$ cat config.mk
export PLATFORM = ihp-sg13g2
export DESIGN_NAME = alu32_core
export DESIGN_NICKNAME = d
export VERILOG_FILES = /design/src/rtl/alu32_core.sv
export SDC_FILE = /design/constraint.sdc
export NUM_CORES = 1
export LEC_CHECK = 0
export BUFFER_PORTS_ARGS = -buffer_cell sg13g2_buf_4
export CORE_UTILIZATION = 34
export DETAILED_ROUTE_END_ITERATION = 10
export GPL_ROUTABILITY_DRIVEN = 0
export HOLD_SLACK_MARGIN = 0.1
export PLACE_DENSITY = 0.45
export SYNTH_ARGS = -nofsm -noshare
export SYNTH_HDL_FRONTEND = slang
export SYNTH_SLANG_ARGS = --single-unit
$ cat constraint.sdc
create_clock -name clk -period 2.9 [get_ports clk]
set_input_delay 0.29 -clock clk [delete_from_list [all_inputs] [get_ports clk]]
set_output_delay 0.29 -clock clk [all_outputs]
set_load 0.05 [all_outputs]
$ cat src/rtl/alu32_core.sv
// Execute-stage integer ALU: eight operations selected by ctrl, with the result
// and status flags captured on the rising clock edge (one cycle of latency).
module alu32_core #(
    parameter int WIDTH = 32
) (
    input  logic             clk,
    input  logic             rst_n,
    input  logic [WIDTH-1:0] A,
    input  logic [WIDTH-1:0] B,
    input  logic [2:0]       ctrl,
    output logic [WIDTH-1:0] Q,
    output logic             zero,
    output logic             carry,
    output logic             overflow
);

    localparam int SHW = $clog2(WIDTH);

    localparam logic [2:0] OP_ADD = 3'b000;
    localparam logic [2:0] OP_SUB = 3'b001;
    localparam logic [2:0] OP_AND = 3'b010;
    localparam logic [2:0] OP_OR  = 3'b011;
    localparam logic [2:0] OP_XOR = 3'b100;
    localparam logic [2:0] OP_SLT = 3'b101;
    localparam logic [2:0] OP_SLL = 3'b110;
    localparam logic [2:0] OP_SRL = 3'b111;

    logic [WIDTH:0]   w_sum;
    logic [WIDTH:0]   w_diff;
    logic [SHW-1:0]   w_shamt;
    logic             w_slt;
    logic [WIDTH-1:0] w_res;
    logic             w_carry;
    logic             w_ovf;

    logic [WIDTH-1:0] r_q;
    logic             r_zero;
    logic             r_carry;
    logic             r_ovf;

    // Subtraction as A + ~B + 1 so the top bit is directly the "no borrow" flag.
    assign w_sum   = {1'b0, A} + {1'b0, B};
    assign w_diff  = {1'b0, A} + {1'b0, ~B} + {{WIDTH{1'b0}}, 1'b1};
    assign w_shamt = B[SHW-1:0];
    assign w_slt   = $signed(A) < $signed(B);

    always_comb begin
        w_res   = '0;
        w_carry = 1'b0;
        w_ovf   = 1'b0;
        case (ctrl)
            OP_ADD: begin
                w_res   = w_sum[WIDTH-1:0];
                w_carry = w_sum[WIDTH];
                w_ovf   = (A[WIDTH-1] == B[WIDTH-1]) && (w_sum[WIDTH-1] != A[WIDTH-1]);
            end
            OP_SUB: begin
                w_res   = w_diff[WIDTH-1:0];
                w_carry = w_diff[WIDTH];
                w_ovf   = (A[WIDTH-1] != B[WIDTH-1]) && (w_diff[WIDTH-1] != A[WIDTH-1]);
            end
            OP_AND: w_res = A & B;
            OP_OR:  w_res = A | B;
            OP_XOR: w_res = A ^ B;
            OP_SLT: w_res = {{(WIDTH-1){1'b0}}, w_slt};
            OP_SLL: w_res = A << w_shamt;
            OP_SRL: w_res = A >> w_shamt;
            default: w_res = '0;
        endcase
    end

    always_ff @(posedge clk or negedge rst_n) begin
        if (!rst_n) begin
            r_q     <= '0;
            r_zero  <= 1'b1;
            r_carry <= 1'b0;
            r_ovf   <= 1'b0;
        end else begin
            r_q     <= w_res;
            r_zero  <= (w_res == '0);
            r_carry <= w_carry;
            r_ovf   <= w_ovf;
        end
    end

    assign Q        = r_q;
    assign zero     = r_zero;
    assign carry    = r_carry;
    assign overflow = r_ovf;

endmodule

==> results of run 1 <==
[cell type report]
cell class,instances,area [um^2]
Clock buffer,9,212
Clock inverter,5,27.2
Sequential cell,35,1710
Inverter,52,287
Multi-Input combinational cell,1180,13400
Fill cell,3343,28700
Timing Repair Buffer,630,5720
[final timing paths]
| path | start | end | cells past startpoint | slack (ns) |
|---|---|---|---|---|
| hold / removal | rst_n | Q[1] | 1 | 0.32 |
| max in group asynchronous | rst_n | Q[0] | 3 | 2.04 |
| setup / recovery | B[13] | zero | 23 | 0.06 |
| min in group clk | B[31] | overflow | 4 | 0.46 |
[layout by cell type, fill, tap and decap left out, types with 18 or more instances in the layout]
cell type / netlist / final
inv_1: 51 / 55
or2_1: 20 / 20
nand4_1: 26 / 26
mux4_1: 30 / 30
buf_1: 154 / 442
mux2_1: 115 / 114
a21o_1: 28 / 28
nand2_1: 140 / 139
xnor2_1: 33 / 33
nand3_1: 40 / 40
buf_2: 35 / 58
nor2_1: 97 / 96
xor2_1: 25 / 25
dfrbpq_1: 35 / 35
buf_4: 10 / 119
nor2b_1: 47 / 47
nor3_1: 21 / 18
a221oi_1: 66 / 66
o21ai_1: 176 / 176
a22oi_1: 34 / 34
nand2b_1: 44 / 43
and2_1: 38 / 38
a21oi_1: 143 / 141
buf_8: 9 / 20
[registers in the layout (all words and copies together), names as in the netlist]
signal / flops
zero: 1
Q: 32
carry: 1
overflow: 1
[Yosys cell counts (all sizes together), types with 9 or more instances]
master | number | area (um^2)
and2 | 39 | 356
nand4 | 26 | 283
mux2 | 115 | 2090
nand2 | 140 | 1020
a221oi | 66 | 958
or3 | 9 | 114
buf | 210 | 1880
inv | 52 | 285
o21ai | 176 | 1600
a22oi | 34 | 369
nand2b | 44 | 399
a21o | 28 | 356
nor2 | 98 | 715
xor2 | 25 | 363
nand3 | 40 | 363
nor3 | 21 | 191
or2 | 20 | 181
a21oi | 145 | 1330
dfrbpq | 35 | 1710
or4 | 12 | 174
xnor2 | 33 | 479
mux4 | 30 | 1140
nor4 | 12 | 152
nor2b | 47 | 426
[stage by stage]
stage               util (%)  total power (uW)  hold slack (ns)
global placement        41.1              2340            0.493
finish                  42.6              2770            0.317
detailed placement      41.1              2330            0.492
floorplan                  -              1720            0.387
CTS                     41.6              2710            0.307
global route            42.6              2920            0.302
[cells by family after synthesis]
family	after synthesis	share of synthesized area [%]
AOI/OAI and AO/OA	449	26.8
xor gates and xnor gates	58	4.90
buffers and inverters	262	12.6
DFF	35	9.97
muxes	145	18.8
and+or+nand+nor	528	27.0
[per-layer routing]
layer / GRT usage, % / vias to the layer above / wire length [um]
Metal5: 0.157 / - / 301
Metal4: 0.642 / 20 / 3510
Metal3: 21.0 / 461 / 31200
Metal2: 25.6 / 5865 / 27700
Metal1: - / 6154 / -
[what timing repair did]
action | CTS | global route
endpoints found under the setup margin | 1 | 4
pin swaps | 0 | 46
setup buffers | 0 | 47
resized for setup | 3 | 36
[critical path, cell delays in order]
cell and delay, ns:
buf_4 0.06, buf_2 0.12, a221oi_1 0.25, buf_1 0.13, buf_1 0.07, buf_1 0.07
buf_1 0.06, buf_1 0.07, buf_1 0.07, buf_1 0.06, buf_1 0.07, buf_1 0.06
buf_1 0.06, a21oi_1 0.03, and2_1 0.12, o21ai_1 0.10, and2_1 0.11, xnor2_1 0.09
a221oi_1 0.27, nand4_1 0.17, or4_1 0.20, or4_1 0.16, or4_1 0.19
[power by group through the flow]
stage	sequential, uW	clock, uW	combinational, uW
after global placement	755	0	1580
after detailed placement	755	0	1580
after floorplan	870	0	851
after global routing	755	391	1780
after CTS	751	370	1580
final	751	365	1650
==> flow_summary.json, run 1 <==
{
  "end_kind": "flop",
  "drt_pass1_iterations": 5,
  "finalCritPeriodShare_pct": 98.1,
  "p_leak_uw": 1.88,
  "crit_arrival_ns": 2.90,
  "place_ws_ns": -0.219,
  "yosysSeqAreaShare_pct": 9.97,
  "nets": 1977,
  "wirelength_mm": 62.6,
  "htreeDepth": 3,
  "initial_core_util_pct": 34.3,
  "drt_iter0_markers": 818,
  "clock_sinks": 35,
  "vdd_drop_max_mv": 2.04,
  "ys_ff_latch": 35,
  "port-buffer-count": 103,
  "drc_errors": 0,
  "seq_power_share_pct": 27.1,
  "slew_violations": 0,
  "worst-path-max-fanout": 8,
  "grt_max_degree": 9,
  "tns_ns": 0,
  "p_comb_share_pct": 59.7,
  "worstPathRequired_ns": 2.95,
  "cts_buffers": 9,
  "coreArea_mm2": 0.0501,
  "num_rows": 59,
  "num_vias": 12500,
  "power.switching_uw": 1100,
  "cts_root_buffer": "buf_8",
  "clkTransAtPathRegs_ns": 0.03,
  "setup_viol": 0,
  "syn_area_per_cell_um2": 11.6,
  "dp_hpwl_mm": 54.2,
  "final.min_clock_period_ns": 2.84,
  "antennaDiodeCount": 0,
  "internal_power_uw": 1670,
  "placedCellCount": 1850,
  "outcome": "completed",
  "cts_tree": "done",
  "grt_usage_pct": 11.7,
  "syn_inst": 1477,
  "post_synth_num_cell_types": 37,
  "maxSlewHeadroom_pct": 77.2,
  "swShare_pct": 39.7,
  "die_area_mm2": 0.0676,
  "hold_buffers": 0,
  "dpl_cell_area_mm2": 0.0206,
  "layout.cells.non_filler": 1911,
  "n_tap_cell": 0,
  "worstSetupStartpointType": "primary input",
  "drv_fanout": 0,
  "min_path_type": "in2async",
  "overflow": 0,
  "drive_above_1_share_pct": 11.4,
  "antenna_found_initial": 0,
  "wl_per_cell_um": 32.8,
  "power.share.clock_pct": 13.2,
  "max_cap_violations": 0,
  "area_delta_synth_final_pct": 24.2,
  "worstMarginPinSlew_ns": 0.571,
  "avgViaCountPerCell": 6.54,
  "fmax_ghz": 0.352,
  "synth_warnings": 1,
  "die_w_um": 260,
  "die_h_um": 260,
  "critPathKind": "in2reg",
  "synth_area_mm2": 0.0172,
  "fin_area_mm2": 0.0214,
  "synth_flop_cell": "dfrbpq_1",
  "syn_nets": 1546,
  "first_global_vias": 12400,
  "hold_violations": 0,
  "p_per_area_mw_per_mm2": 130,
  "io_pins": 104,
  "ant_nets": 0,
  "cts_buffer_depth": 2,
  "layout_setup_ws_ns": 0.0562,
  "grt_pass1_wl_mm": 90.9
}
Note: power is estimated with default switching activity, not from simulation.
==> run 2: changes to the inputs <==
- CORE_MARGIN: not set -> 24
==> run 2 against run 1 <==
  * Global-route usage decreased by 0.92 points
  * Sequential power about the same
  * Fmax decreased by 1.5%
  * Critical path depth decreased by 5
  * Cell area increased by 0.20%
  * Combinational power about the same
  * Core utilization increased by 0.82 points
  * Critical endpoint unchanged
  * Largest power group unchanged
  * Highest routed layer unchanged
==> flow_summary.json, run 2 (synthesis results as in run 1) <==
{
  "end_kind": "flop",
  "routed.top_layer": "Metal5",
  "wl_per_cell_um": 32.7,
  "num_vias": 12400,
  "antenna_found_initial": 0,
  "drt_pass1_iterations": 5,
  "largest_reg_flops": 32,
  "hold_ws_ns": 0.327,
  "cts_tree": "done",
  "drive_above_1_share_pct": 10.9,
  "fmax_ghz": 0.346,
  "p_per_area_mw_per_mm2": 129,
  "area_delta_synth_final_pct": 24.4,
  "die_h_um": 273,
  "wl_metal2_mm": 28.5,
  "fill_cells": 3297,
  "die_area_mm2": 0.0745,
  "grt_pass1_wl_mm": 90.9,
  "io_pins": 104,
  "fin_util_pct": 43.4,
  "first_global_vias": 12300,
  "mostFrequentLayoutCells": "buf_1, o21ai_1, a21oi_1",
  "place_ws_ns": -0.281,
  "grt_usage_pct": 10.8,
  "min_path_type": "in2async",
  "final.min_clock_period_ns": 2.89,
  "finalCritPeriodShare_pct": 99.6,
  "regArea_mm2": 0.00171,
  "n_tap_cell": 0,
  "rsz0062_at_grt": "true",
  "critPathKind": "in2reg",
  "vdd_drop_max_mv": 3.06,
  "grt_max_degree": 9,
  "setup_viol": 0,
  "slew_violations": 0,
  "drv_fanout": 0,
  "multiInputGateArea_mm2": 0.0134,
  "hold_violations": 0,
  "metal3_length_mm": 31.0,
  "clkTransAtPathRegs_ns": 0.03,
  "tns_ns": 0,
  "wirelength_mm": 62.6,
  "maxSlewHeadroom_pct": 72.5,
  "worstPathRequired_ns": 2.95,
  "coreArea_mm2": 0.0493,
  "initial_core_util_pct": 34.9,
  "dp_hpwl_mm": 54.3,
  "clock_sinks": 35,
  "htreeDepth": 3,
  "critPathLaunch": "A[13]",
  "die_w_um": 273,
  "worstSetupStartpointType": "primary input",
  "worst-path-max-fanout": 8,
  "num_rows": 58,
  "antennaDiodeCount": 0,
  "p_leak_uw": 1.82,
  "nets": 1977,
  "cts_root_buffer": "buf_8",
  "outcome": "completed",
  "cts_buffers": 9,
  "overflow": 0,
  "avgViaCountPerCell": 6.47,
  "max_cap_violations": 0,
  "final_common_cell": "buf_1",
  "worstMarginPinSlew_ns": 0.688,
  "hold_buffers": 0,
  "cts_buffer_depth": 2,
  "drc_errors": 0,
  "layout_setup_ws_ns": 0.0129,
  "port-buffer-count": 103,
  "crit_arrival_ns": 2.94,
  "drt_iter0_markers": 840,
  "metal4_length_mm": 2.85,
  "ant_nets": 0
}
run 2: metrics by stage:
stage / total power (uW) / instances / instance area, um^2
4_1_cts: 2710 / 1876 / 20900
3_5_place_dp: 2330 / 1857 / 20600
2_1_floorplan: 1720 / 1477 / 17200
5_1_grt: 2920 / 1911 / 21400
6_report: 2760 / 1911 / 21400
3_3_place_gp: 2330 / 1857 / 20600
run 2: final cells by class:
cell class	count	area share, %
Inverter	52	1.33
Timing Repair Buffer	630	27.1
Sequential cell	35	8.01
Multi-Input combinational cell	1180	62.4
Clock inverter	5	0.127
Clock buffer	9	0.992
run 2: power by group:
group,total (uW),switching [uW],internal [uW]
Combinational,1640,941,700
Sequential,750,12.8,737
Clock,369,135,232
run 2: metal layers:
metal / global-route usage [%] / up-vias
Metal5: 0 / -
Metal2: 24.2 / 5750
Metal3: 19.3 / 425
Metal1: - / 6166
Metal4: 0.221 / 16
run 2: worst max-delay path, cell delays in order:
cell,delay [ns]
buf_4,0.07
buf_2,0.12
xnor2_1,0.17
nor4_2,0.22
o21ai_1,0.14
and4_1,0.13
a221oi_1,0.19
and3_2,0.24
a221oi_1,0.10
nor2_2,0.14
a21oi_2,0.09
buf_1,0.07
o21ai_1,0.09
nand4_1,0.15
buf_4,0.12
or4_1,0.22
or4_1,0.21
or4_1,0.18
run 2: worst max-delay path by stage:
stage,to,slack [ns]
5_1_grt,zero,-0.19
3_5_place_dp,zero,-0.28
2_1_floorplan,zero,0.22
6_report,zero,0.01
4_1_cts,zero,0.01
3_3_place_gp,zero,-0.25
run 2: what timing repair did:
item,4_1_cts,5_1_grt
endpoints found under the setup margin,1,5
pin swaps,8,41
gates resized for setup,1,29
setup buffers,6,36
